$ cat src/rtl/output_port_arbiter.sv
// output_port_arbiter: round-robin wormhole arbiter sharing one output port among N input buffers.
// Define ARB_LOCK_TIMEOUT_EN to force release of an owner that stalls TIMEOUT cycles while locked.
module output_port_arbiter #(
  parameter int N       = 4,
  parameter int FLIT_W  = 17,
  parameter int TIMEOUT = 16
) (
  input  logic                clk,
  input  logic                rst,
  input  logic [N-1:0]        req_i,
  input  logic [N*FLIT_W-1:0] flit_i,
  input  logic                out_ready_i,
  output logic [N-1:0]        send_o,
  output logic [FLIT_W-1:0]   data_o,
  output logic                lock_o,
  output logic                err_o
);
  localparam int PW = $clog2(N);
  typedef enum logic {IDLE, LOCKED} state_t;
  state_t state_q, state_d;
  logic [PW-1:0] rr_q, rr_d, owner_q, owner_d, g, idx, sel;
  logic err_d, found, bad, xfer, tmo;
  logic [N-1:0] elig;
  logic [FLIT_W-1:0] flit [N];
  logic [FLIT_W-1:0] sel_flit;
  logic [1:0] typ;
  function automatic logic [PW-1:0] inc(input logic [PW-1:0] x);
    return (int'(x) == N - 1) ? '0 : x + PW'(1);
  endfunction
  // Type bit 14 set marks a packet opener (head or single); only those may win in IDLE.
  always_comb begin
    g = '0;
    idx = '0;
    found = 1'b0;
    bad = 1'b0;
    for (int k = 0; k < N; k++) begin
      flit[k] = flit_i[k*FLIT_W +: FLIT_W];
      elig[k] = req_i[k] & flit[k][FLIT_W-1];
      bad = bad | (elig[k] & ~flit[k][FLIT_W-3]);
    end
    for (int i = 0; i < N; i++) begin
      idx = PW'((int'(rr_q) + i) % N);
      if (!found && elig[idx] && flit[idx][FLIT_W-3]) begin
        g = idx;
        found = 1'b1;
      end
    end
  end
  assign sel      = (state_q == IDLE) ? g : owner_q;
  assign sel_flit = flit[sel];
  assign typ      = sel_flit[FLIT_W-2 -: 2];
  assign send_o   = (rst && out_ready_i && ((state_q == IDLE) ? found : elig[owner_q])) ? N'(1) << sel : '0;
  assign xfer     = |send_o;
  assign lock_o   = state_q == LOCKED;
  always_comb begin
    state_d = state_q;
    rr_d = rr_q;
    owner_d = owner_q;
    err_d = err_o;
    if (state_q == IDLE) begin
      err_d = err_o | (bad & out_ready_i);
      if (xfer && typ == 2'b11) rr_d = inc(g);
      if (xfer && typ == 2'b01) begin
        state_d = LOCKED;
        owner_d = g;
      end
    end else begin
      err_d = err_o | (xfer & typ[0]) | tmo;
      if ((xfer && typ == 2'b10) || tmo) begin
        state_d = IDLE;
        rr_d = inc(owner_q);
      end
    end
  end
  always_ff @(posedge clk or negedge rst) begin
    if (!rst) begin
      state_q <= IDLE;
      rr_q <= '0;
      owner_q <= '0;
      data_o <= '0;
      err_o <= 1'b0;
    end else begin
      state_q <= state_d;
      rr_q <= rr_d;
      owner_q <= owner_d;
      data_o <= xfer ? sel_flit : '0;
      err_o <= err_d;
    end
  end
`ifdef ARB_LOCK_TIMEOUT_EN
  localparam int CW = $clog2(TIMEOUT + 1);
  logic [CW-1:0] stall_q;
  logic stall;
  assign stall = state_q == LOCKED && !elig[owner_q] && out_ready_i;
  assign tmo   = stall && stall_q == CW'(TIMEOUT - 1);
  always_ff @(posedge clk or negedge rst) begin
    if (!rst) stall_q <= '0;
    else stall_q <= (xfer || tmo || state_q == IDLE) ? '0 : stall ? stall_q + CW'(1) : stall_q;
  end
`else
  // Without the timeout a locked owner is never released early.
  assign tmo = TIMEOUT < 0;
`endif
endmodule
$ cat config.mk
export PLATFORM = ihp-sg13g2
export DESIGN_NAME = output_port_arbiter
export DESIGN_NICKNAME = d
export VERILOG_FILES = /design/src/rtl/output_port_arbiter.sv
export SDC_FILE = /design/constraint.sdc
export NUM_CORES = 1
export LEC_CHECK = 0
export BUFFER_PORTS_ARGS = -buffer_cell sg13g2_buf_1
export CAP_MARGIN = 0
export CORE_ASPECT_RATIO = 0.8
export CORE_UTILIZATION = 41
export CTS_CLUSTER_DIAMETER = 40
export DETAILED_ROUTE_END_ITERATION = 10
export GPL_ROUTABILITY_DRIVEN = 0
export PLACE_DENSITY_LB_ADDON = 0.05
export SYNTH_ARGS = -nofsm -noshare
export SYNTH_HDL_FRONTEND = slang
export SYNTH_SLANG_ARGS = --single-unit
$ cat constraint.sdc
create_clock -name clk -period 1.6 [get_ports clk]
set_input_delay 0.32 -clock clk [delete_from_list [all_inputs] [get_ports clk]]
set_output_delay 0.32 -clock clk [all_outputs]
set_load 0.03 [all_outputs]
== Word-level counts from Yosys, hierarchy flattened ==
Cells that the tools add are included.
Operators by class
  add/sub/neg operators: 5
  magnitude comparators: 10
  eq/ne operators: 6
  shift-type cells: 1
  muxes and demuxes: 46
  bitwise gates (word level): 25
  reduce and logical (&&, ||, !) cells: 19
Operators with widths (count)
  binary-select mux 17 bit (select 2 bit): 5
  2-to-1 mux 15 bit: 8
  2-to-1 mux 17 bit: 3
  2-to-1 mux 2 bit: 10
  greater-or-equal comparator 3 bit (second input constant): 5
  < comparator 2 x 3 -> 1 bit (second input constant): 5
  NOT 2 -> 3 bit: 5
  2-to-1 mux 1 bit: 14
  logical AND 1 bit: 12
  AND 1 bit: 10
  binary-select mux 1 bit (select 2 bit): 5
  adder 2 x 1 -> 2 bit (second input constant): 3
  equality test 2 x 1 -> 1 bit (second input constant): 3
  NOT 1 bit: 5
  OR 1 bit: 5
  adder 2 bit (second input constant): 2
  equality test 2 bit (second input constant): 2
  2-to-1 mux 4 bit: 1
  AND reduction 2 bit: 2
  OR reduction 4 bit: 1
  << shifter 1 x 2 -> 4 bit (first input constant): 1
  zero test 1 bit: 3
  != test 2 x 1 -> 1 bit (second input constant): 1
  nonzero test 2 bit: 1
Storage, ports and cells
  register bits: 23
  bits of input ports: 75
  logic and storage cells: 117

== Longest topological paths before layout ==
Gate-level depths: netlist of run 1.
  depth in word-level cells: 27
  depth in mapped cells: 9
  depth with buffers taken out: 8

== Worst setup path before layout of run 1 ==
OpenSTA, ideal clock, no wires.
  path type: input -> output
  start point: input port flit_i[65]
  end point: output port send_o[3]
  arrival time: 1487 ps
  required time: 1280 ps
  path slack: -207 ps
  cell stages on the path: 8
  buffers on the path: 2
  path through: and3_1 -> o21ai_1 -> a221oi_1 -> mux2_1 -> buf_8 -> buf_1 -> nand2_1 -> nor2b_1
Between the ends
  cells in the longest elaborated chain, start to end: 20
  elaborated cells between the ends (all ways): 35
Ends and longest elaborated chain
  start: declaration: line 11  | input logic [N*FLIT_W-1:0] flit_i,
  binary-select mux 17 bit (select 2 bit): line 43  | if (!found && elig[idx] && flit[idx][FLIT_W-3]) begin
  2-to-1 mux 15 bit (implied by the code) (2 in series): line 43
  logical AND 1 bit: line 43
  2-to-1 mux 1 bit: line 43
  zero test 1 bit: line 43
  logical AND 1 bit (2 in series): line 43
  2-to-1 mux 1 bit: line 43
  zero test 1 bit: line 43
  logical AND 1 bit (2 in series): line 43
  2-to-1 mux 1 bit: line 43
  zero test 1 bit: line 43
  logical AND 1 bit (2 in series): line 43
  2-to-1 mux 2 bit or 2-to-1 mux 1 bit (tied branches): line 43
  2-to-1 mux 2 bit or 2-to-1 mux 1 bit (tied branches): line 49, 52
  << shifter 1 x 2 -> 4 bit or logical AND 1 bit (tied branches): line 52  | assign send_o = (rst && out_ready_i && ((state_q == IDLE) ? found : elig[owner_q])) ? N'(1) << sel : '0;
  2-to-1 mux 4 bit (*): line 52
  end: declaration: line 13  | output logic [N-1:0] send_o,
Mark *: on every way between the ends. The rest lies on a longest branch, timed or not. The select of a mux whose other input is x is not followed.

== Final worst setup path of run 1 ==
  start point: input port flit_i[31]
  end point: output port send_o[2]
Same word-level chain as after synthesis.

==> flow_summary.json, run 1 <==
{
  "rsz0062_at_grt": "true",
  "slowest_stage": "a221oi_1",
  "firstDrtPassIters": 4,
  "antenna_found_initial": 0,
  "crit_fanout": 7,
  "slew_violations": 0,
  "synthMuxAreaShare": 0.285,
  "drt-initial-drc-count": 51,
  "fin_util": 0.665,
  "clock-sinks": 23,
  "core_area_um2": 6010,
  "ys_seq_elements": 23,
  "numCtsBuffers": 5,
  "cp.required_ns": 1.28,
  "die_w_um": 124,
  "antenna_cells": 0,
  "endpoint_kind": "output pin",
  "postRouteAntennaNets": 0,
  "hold_violations": 0,
  "irDropWorstVdd_mv": 2.80,
  "rows": 18,
  "grt_max_degree": 9,
  "hold_class": "flop to flop",
  "cts_buffer_depth": 2,
  "violations": "setup timing",
  "synth_comb_area_leader": "multiplexers",
  "cellLeakagePower_nw": 150,
  "finalCritPeriodShare": 1.08,
  "grt-ovfl-total": 0,
  "cap_violations": 0,
  "hp-start": "err_o$_DFF_PN0_",
  "critical-path-max-stage-delay_ns": 0.28,
  "initial_core_util": 0.431,
  "syn_nets": 197,
  "cp-startpoint": "flit_i[31]",
  "finalSetupViolations": 10,
  "synth-xor-area-share": 0.0168,
  "cts-root-buf": "buf_4",
  "crit_path_start_kind": "input port",
  "grt_pass1_vias": 1555,
  "numPortBuffers": 97,
  "cp_top_family": "compound AO/OA/AOI/OAI gates",
  "place_hpwl_um": 6020,
  "finClkSkew_ns": 0.00768,
  "power.density_nw_per_um2": 408,
  "vias": 1492,
  "path_buf_inv": 4,
  "drive_above_1_share": 0.143,
  "hold_depth": 1,
  "status": "finished with violations",
  "ios": 98,
  "rr_worst_depth": 10,
  "h-tree-depth": 2,
  "viasPerCell": 5.33,
  "relSlewSlack": 0.888,
  "track_usage": 0.0717,
  "syn_to_final_growth_pct": 54.3,
  "die_h_um": 106,
  "syn_inst": 122,
  "tightestPinTransition_ns": 0.281,
  "max_freq_mhz": 579,
  "drt-total-wl_um": 7050,
  "dpl_cell_area_um2": 3630,
  "clk_latency_ns": 0.20,
  "yosys.area_share.simple": 0.163,
  "final_area_um2": 4000,
  "synth_area_per_cell_um2": 21.2,
  "taps": 0,
  "worstSetupPathType": "input port to output pin",
  "synth_cell_types": 26,
  "r2r_end": "rr_q[1]$_DFFE_PN0P_",
  "cts_tree": "done",
  "netlist_area_um2": 2590,
  "nets": 356,
  "wl_per_cell_um": 25.2,
  "dieArea_um2": 13100,
  "clk_pin_slew_worst_paths_ns": 0.04,
  "grt_pass1_wl_um": 10300,
  "synthFlopType": "dfrbpq_1",
  "min_period_ns": 1.73,
  "crit_top_cell": "buf_8",
  "drv_fanout": 0,
  "arrival_ns": 1.41,
  "whs_endpoint": "err_o$_DFF_PN0_",
  "reg2reg_slack_ns": -0.05,
  "seq_area_frac_synth": 0.435,
  "crit_path_cell_trace": "buf_1, nand3_1, buf_2, o21ai_1, a21o_1, a221oi_1, buf_8, and3_2, buf_8",
  "drcViolationCount": 0,
  "synth_warnings": 1,
  "synth-compound-area-share": 0.0624,
  "worst_slack_ns": -0.127,
  "fillers": 311,
  "timing.rr.start": "rr_q[1]$_DFFE_PN0P_"
}
[registers in the layout (all words and copies together) (netlist names)]
name / cells
owner_q: 2
err_o: 1
data_o: 17
lock_o: 1
rr_q: 2
[layout by cell type, fill, tap and decap left out, drive strengths merged]
cell type,n
mux2,5
or2,2
buf,164
nand2b,1
a221oi,2
xor2,2
mux4,17
nand4,2
xnor2,1
a22oi,1
inv,5
nor3,2
nand2,6
nand3,4
and3,3
a21o,1
nor2,7
and2,18
nor2b,2
dfrbpq,23
o21ai,10
a21oi,2
[worst max path at each step]
stage / end / slack, ns / cells after the start
4_1_cts: send_o[2] / -0.12 / 9
3_5_place_dp: rr_q[0]$_DFFE_PN0P_ / -0.24 / 11
2_1_floorplan: owner_q[0]$_DFFE_PN0P_ / -0.07 / 9
6_report: send_o[2] / -0.13 / 9
3_3_place_gp: rr_q[1]$_DFFE_PN0P_ / -0.20 / 11
5_1_grt: send_o[2] / -0.19 / 9
[synthesized netlist by cell type (3+ instances only)]
master / count / area share
nor2_1: 7 / 0.020
and2_1: 16 / 0.056
mux4_1: 17 / 0.25
nand3_1: 4 / 0.014
inv_1: 4 / 0.0084
mux2_1: 5 / 0.035
and3_1: 3 / 0.015
o21ai_1: 10 / 0.035
dfrbpq_1: 23 / 0.44
nand2_1: 6 / 0.017
buf_1: 4 / 0.011
[layer usage]
| layer | part of all wire | vias to the layer above | global-route usage | wire, µm |
|---|---|---|---|---|
| Metal1 | - | 807 | - | - |
| Metal2 | 0.56 | 654 | 0.190 | 3950 |
| Metal3 | 0.41 | 31 | 0.107 | 2900 |
| Metal4 | 0.028 | 0 | 0.00377 | 194 |
| Metal5 | 0 | - | 0 | 0 |
[metrics by stage]
stage                     hold WS (ns)  worst slack, ns  std cells  setup TNS [ns]  power, mW
after floorplan                  0.321          -0.0694        122          -0.335       1.22
after global placement           0.273           -0.196        261           -3.68       1.34
after detailed placement         0.284           -0.240        261           -4.54       1.35
after CTS                        0.296           -0.121        273          -0.733       1.61
after global routing             0.303           -0.185        280           -1.83       1.71
final                            0.287           -0.127        280          -0.882       1.63
[repair_timing]
| action | in CTS | in global routing |
|---|---|---|
| pin swaps | 6 | 9 |
| setup buffers | 6 | 8 |
| gates resized for setup | 19 | 18 |
| endpoints found under the setup margin | 11 | 25 |
| hold buffers | 0 | 0 |
| hold endpoints to repair | 0 | 0 |
[cells by family after synthesis]
logic type,count (synthesis)
multiplexers,22
buffers and inverters,11
XOR/XNOR,3
AND/OR/NAND/NOR,47
flip-flops,23
AO/OA/AOI/OAI,16
[power breakdown]
part	switching [mW]	internal [mW]
registers	0.0319	0.851
clock network	0.123	0.117
logic	0.201	0.308
[area by class of cell]
cell class,count,area (µm²),share of cell area
clock buffers,5,72.6,0.0182
clock inverters,1,5.44,0.00136
inverters,4,23.6,0.00590
multi-input cells,88,1400,0.349
flip-flops and latches,23,1130,0.282
repair buffers,159,1370,0.343
Note: power is estimated with default switching activity, not from simulation.
==> inputs of run 2 (changes only) <==
Settings changed: SLEW_MARGIN set to 20.
Clock period 1.6 ns to 1.5 ns, I/O delays scaled along.
==> flow_summary.json, run 2 (same netlist as run 1, synthesis figures left out) <==
{
  "crit_fanout": 3,
  "pwr-share-seq": 0.531,
  "finalCritPeriodShare": 1.11,
  "initial_core_util": 0.431,
  "die_w_um": 124,
  "largest_reg_flops": 17,
  "clk_pin_slew_worst_paths_ns": 0.04,
  "viasPerCell": 5.40,
  "hold_depth": 1,
  "metal4_usage": 0,
  "numCtsBuffers": 5,
  "nets": 357,
  "numPortBuffers": 97,
  "track_usage": 0.0734,
  "r2r_end": "owner_q[0]$_DFFE_PN0P_",
  "clk_latency_ns": 0.19,
  "arrival_ns": 1.74,
  "irDropWorstVdd_mv": 3.17,
  "cts_tree": "done",
  "final.setup.tns_ns": -1.16,
  "antenna_cells": 0,
  "grt-ovfl-total": 0,
  "rr_worst_depth": 9,
  "hold_violations": 0,
  "dpl_cell_area_um2": 3610,
  "cts-root-buf": "buf_4",
  "taps": 0,
  "finalSetupViolations": 10,
  "cellLeakagePower_nw": 150,
  "grt_max_degree": 9,
  "cp-startpoint": "req_i[0]",
  "cts-hold-fix-buffers": 0,
  "power.density_nw_per_um2": 425,
  "grt.busiest_layer": "Metal2",
  "reg_top3": "data_o x17, owner_q x2, rr_q x2",
  "timing.rr.start": "rr_q[1]$_DFFE_PN0P_",
  "drive_above_1_share": 0.181,
  "reg2reg_slack_ns": -0.08,
  "antenna_found_initial": 0,
  "grt_pass1_wl_um": 10600,
  "drt-initial-drc-count": 110,
  "cap_violations": 0,
  "internal-power_mw": 1.38,
  "whs_endpoint": "err_o$_DFF_PN0_",
  "ios": 98,
  "pwr-share-comb": 0.326,
  "place_hpwl_um": 6070,
  "slew_violations": 0,
  "worst_slack_ns": -0.162,
  "endpoint_kind": "flop",
  "grt_pass1_vias": 1565,
  "wl_per_cell_um": 26.8,
  "cts_buffer_depth": 2,
  "min_period_ns": 1.66,
  "p_sw_frac": 0.217,
  "finClkSkew_ns": 0.00480,
  "tightestPinTransition_ns": 0.237,
  "status": "finished with violations",
  "rows": 18,
  "final_area_um2": 4160,
  "relSlewSlack": 0.906,
  "clock-sinks": 23,
  "crit_path_start_kind": "input port",
  "final_common_cell": "buf_1",
  "core_area_um2": 6010,
  "max_freq_mhz": 602,
  "drcViolationCount": 0,
  "vias": 1517,
  "whs_ns": 0.281,
  "firstDrtPassIters": 4,
  "worstSetupPathType": "input port to flop",
  "die_h_um": 106,
  "hold_class": "flop to flop",
  "cp.required_ns": 1.57,
  "final_cell_mix": "buf_1 (132), dfrbpq_1 (22), mux4_1 (17)",
  "hp-start": "err_o$_DFF_PN0_",
  "violations": "setup timing",
  "dpl_worst_slack_ns": -0.283,
  "h-tree-depth": 2,
  "grt.metal2_usage": 0.202,
  "top_register": "data_o",
  "drv_fanout": 0,
  "drt-total-wl_um": 7520,
  "gr-usage-metal3": 0.107,
  "switchingPower_mw": 0.384,
  "postRouteAntennaNets": 0,
  "syn_to_final_growth_pct": 60.7,
  "clkPwrFrac": 0.143,
  "rsz0062_at_grt": "true",
  "dieArea_um2": 13100
}
-- run 2: how the worst max path moves through the flow --
stage / to
2_1_floorplan: owner_q[0]$_DFFE_PN0P_
3_3_place_gp: rr_q[0]$_DFFE_PN0P_
3_5_place_dp: rr_q[1]$_DFFE_PN0P_
4_1_cts: rr_q[1]$_DFFE_PN0P_
5_1_grt: rr_q[1]$_DFFE_PN0P_
6_report: rr_q[0]$_DFFE_PN0P_
-- run 2: through the flow --
| step | utilization | power [mW] | std cells |
|---|---|---|---|
| after floorplan | - | 1.28 | 122 |
| after global placement | 0.601 | 1.42 | 263 |
| after detailed placement | 0.601 | 1.43 | 263 |
| after CTS | 0.645 | 1.72 | 277 |
| after global routing | 0.692 | 1.84 | 281 |
| final | 0.692 | 1.77 | 281 |
-- run 2: power groups by stage --
stage	clock, mW	sequential [mW]	combinational (mW)
6_report	0.252	0.939	0.576
5_1_grt	0.282	0.945	0.613
4_1_cts	0.261	0.940	0.515
3_5_place_dp	0	0.948	0.481
3_3_place_gp	0	0.947	0.470
2_1_floorplan	0	0.971	0.313
-- run 2: layout make-up --
type	count	area [µm²]
timing repair buffer	160	1520
clock inverter	1	5.44
fill	276	1850
sequential	23	1130
multi-input combinational	88	1410
inverter	4	25.4
clock buffer	5	72.6
-- run 2: critical path: stages --
cell and delay, ns:
buf_16 0.05, nand3_1 0.14, buf_1 0.12, o21ai_1 0.10, a21o_1 0.13, a221oi_1 0.08, buf_2 0.11, buf_8 0.08
buf_8 0.07, mux4_1 0.15, and2_1 0.12, and2_2 0.12, mux2_1 0.15
-- run 2: repair_timing --
action	in CTS	in global routing
pin swaps	8	12
resized for setup	29	30
setup endpoints to repair	17	26
gates cloned	0	0
setup buffers	8	5
-- run 2: per-layer routing --
layer | wire, µm | part of all wire | up-vias
Metal1 | - | - | 806
Metal2 | 4270 | 0.57 | 654
Metal3 | 3000 | 0.40 | 57
Metal4 | 254 | 0.034 | 0
Metal5 | 0 | 0 | -
==> inputs of run 3 (changes only) <==
Settings changed: CORE_MARGIN set to 18, TNS_END_PERCENT set to 5.
==> flow_summary.json, run 3 (same netlist as run 1, synthesis figures left out) <==
{
  "internal-power_mw": 1.39,
  "cts_tree": "done",
  "clkPwrFrac": 0.141,
  "slew_violations": 0,
  "core_area_um2": 6010,
  "pwr-share-seq": 0.532,
  "reg2reg_slack_ns": -0.08,
  "cp-startpoint": "req_i[0]",
  "initial_core_util": 0.431,
  "h-tree-depth": 2,
  "timing.rr.start": "rr_q[1]$_DFFE_PN0P_",
  "worst_slack_ns": -0.176,
  "cts-root-buf": "buf_4",
  "arrival_ns": 1.38,
  "die_h_um": 107,
  "finalPower_mw": 1.78,
  "cellLeakagePower_nw": 151,
  "p_sw_frac": 0.218,
  "drt-total-wl_um": 7510,
  "firstDrtPassIters": 4,
  "drt-initial-drc-count": 72,
  "antenna_cells": 0,
  "max_freq_mhz": 597,
  "final_cell_mix": "buf_1 (140), dfrbpq_1 (22), mux4_1 (17)",
  "numPortBuffers": 97,
  "endpoint_kind": "output pin",
  "switchingPower_mw": 0.387,
  "cp.required_ns": 1.20,
  "min_period_ns": 1.68,
  "place_inst": 263,
  "grt_pass1_wl_um": 10500,
  "reg_top3": "data_o x17, owner_q x2, rr_q x2",
  "drive_above_1_share": 0.142,
  "dpl_worst_slack_ns": -0.322,
  "hold_violations": 0,
  "worstSetupPathType": "input port to output pin",
  "taps": 0,
  "place_hpwl_um": 6200,
  "crit_fanout": 3,
  "cts_buffer_depth": 2,
  "grt-ovfl-total": 0,
  "crit_path_start_kind": "input port",
  "cap_violations": 0,
  "final.setup.tns_ns": -1.65,
  "drv_fanout": 0,
  "violations": "setup timing",
  "tightestPinTransition_ns": 0.214,
  "cts-hold-fix-buffers": 0,
  "syn_to_final_growth_pct": 58.7,
  "rr_worst_depth": 10,
  "power.density_nw_per_um2": 432,
  "vias": 1531,
  "finalCritPeriodShare": 1.12,
  "nets": 357,
  "grt_max_degree": 9,
  "clock-sinks": 23,
  "finalNonFillerCells": 281,
  "ios": 98,
  "die_w_um": 125,
  "clk_latency_ns": 0.19,
  "viasPerCell": 5.45,
  "finClkSkew_ns": 0.00605,
  "numCtsBuffers": 5,
  "irDropWorstVdd_mv": 2.88,
  "rsz0062_at_grt": "true",
  "largest_reg_flops": 17,
  "drcViolationCount": 0,
  "pwr-share-comb": 0.327,
  "antenna_found_initial": 0,
  "r2r_end": "owner_q[1]$_DFFE_PN0P_",
  "dieArea_um2": 13400,
  "top_register": "data_o",
  "relSlewSlack": 0.914,
  "grt_pass1_vias": 1514,
  "final_common_cell": "buf_1",
  "finalSetupViolations": 19,
  "track_usage": 0.0730,
  "wl_per_cell_um": 26.7,
  "hold_class": "flop to flop",
  "postRouteAntennaNets": 0,
  "rows": 18,
  "clk_pin_slew_worst_paths_ns": 0.04,
  "hp-start": "err_o$_DFF_PN0_",
  "endpoint": "send_o[3]",
  "status": "finished with violations"
}
[run 3: cell types whose count changed in the layout (fill, tap and decap cells not counted)]
cell,delta
buf_1,+8
and3_2,-1
buf_8,-2
and3_1,+1
buf_2,-6
nor2_1,+1
nor2_2,-1
nor3_2,-1
nor3_1,+1
inv_4,+1
inv_2,-1
[run 3: repair_timing]
item,in CTS,in global routing
gates resized for setup,31,18
endpoints found under the setup margin,20,25
pin swaps,8,7
setup buffers,5,7
hold endpoints to repair,0,0
[run 3: worst max-delay path, cell delays in order]
cell and delay, ns:
buf_8 0.06, nand3_1 0.07, buf_2 0.10, o21ai_1 0.07, a21o_1 0.14, a221oi_1 0.20
buf_4 0.16, buf_8 0.08, nor2b_2 0.11, buf_8 0.09
[run 3: worst min path at each step]
stage,end,slack [ns],cells after the start
3_5_place_dp,err_o$_DFF_PN0_,0.29,1
4_1_cts,err_o$_DFF_PN0_,0.31,1
3_3_place_gp,err_o$_DFF_PN0_,0.27,1
5_1_grt,err_o$_DFF_PN0_,0.32,1
2_1_floorplan,rr_q[0]$_DFFE_PN0P_,0.32,1
6_report,err_o$_DFF_PN0_,0.30,1
[run 3: area by class of cell]
cell class,count,area [µm²]
Inverter,4,29.0
Multi-Input combinational cell,88,1400
Clock buffer,5,72.6
Fill cell,287,1900
Clock inverter,1,5.44
Timing Repair Buffer,160,1480
Sequential cell,23,1130
[run 3: power groups by stage]
stage	clock network (mW)	registers, mW	logic (mW)
after floorplan	0	0.971	0.309
after global routing	0.283	0.950	0.614
after detailed placement	0	0.950	0.486
after CTS	0.256	0.943	0.518
after global placement	0	0.949	0.473
final	0.251	0.945	0.580
[run 3: routing by layer]
metal,vias to the layer above,wire [µm],track usage
Metal5,-,2,0
Metal4,2,275,0
Metal3,62,3000,0.109
Metal2,658,4240,0.196
Metal1,809,-,-
[run 3: through the flow]
stage / hold WS (ns) / utilization / area [µm²]
3_5_place_dp: 0.288 / 0.604 / 3630
2_1_floorplan: 0.321 / - / 2610
4_1_cts: 0.314 / 0.646 / 3880
6_report: 0.299 / 0.684 / 4110
3_3_place_gp: 0.271 / 0.604 / 3630
5_1_grt: 0.322 / 0.684 / 4110
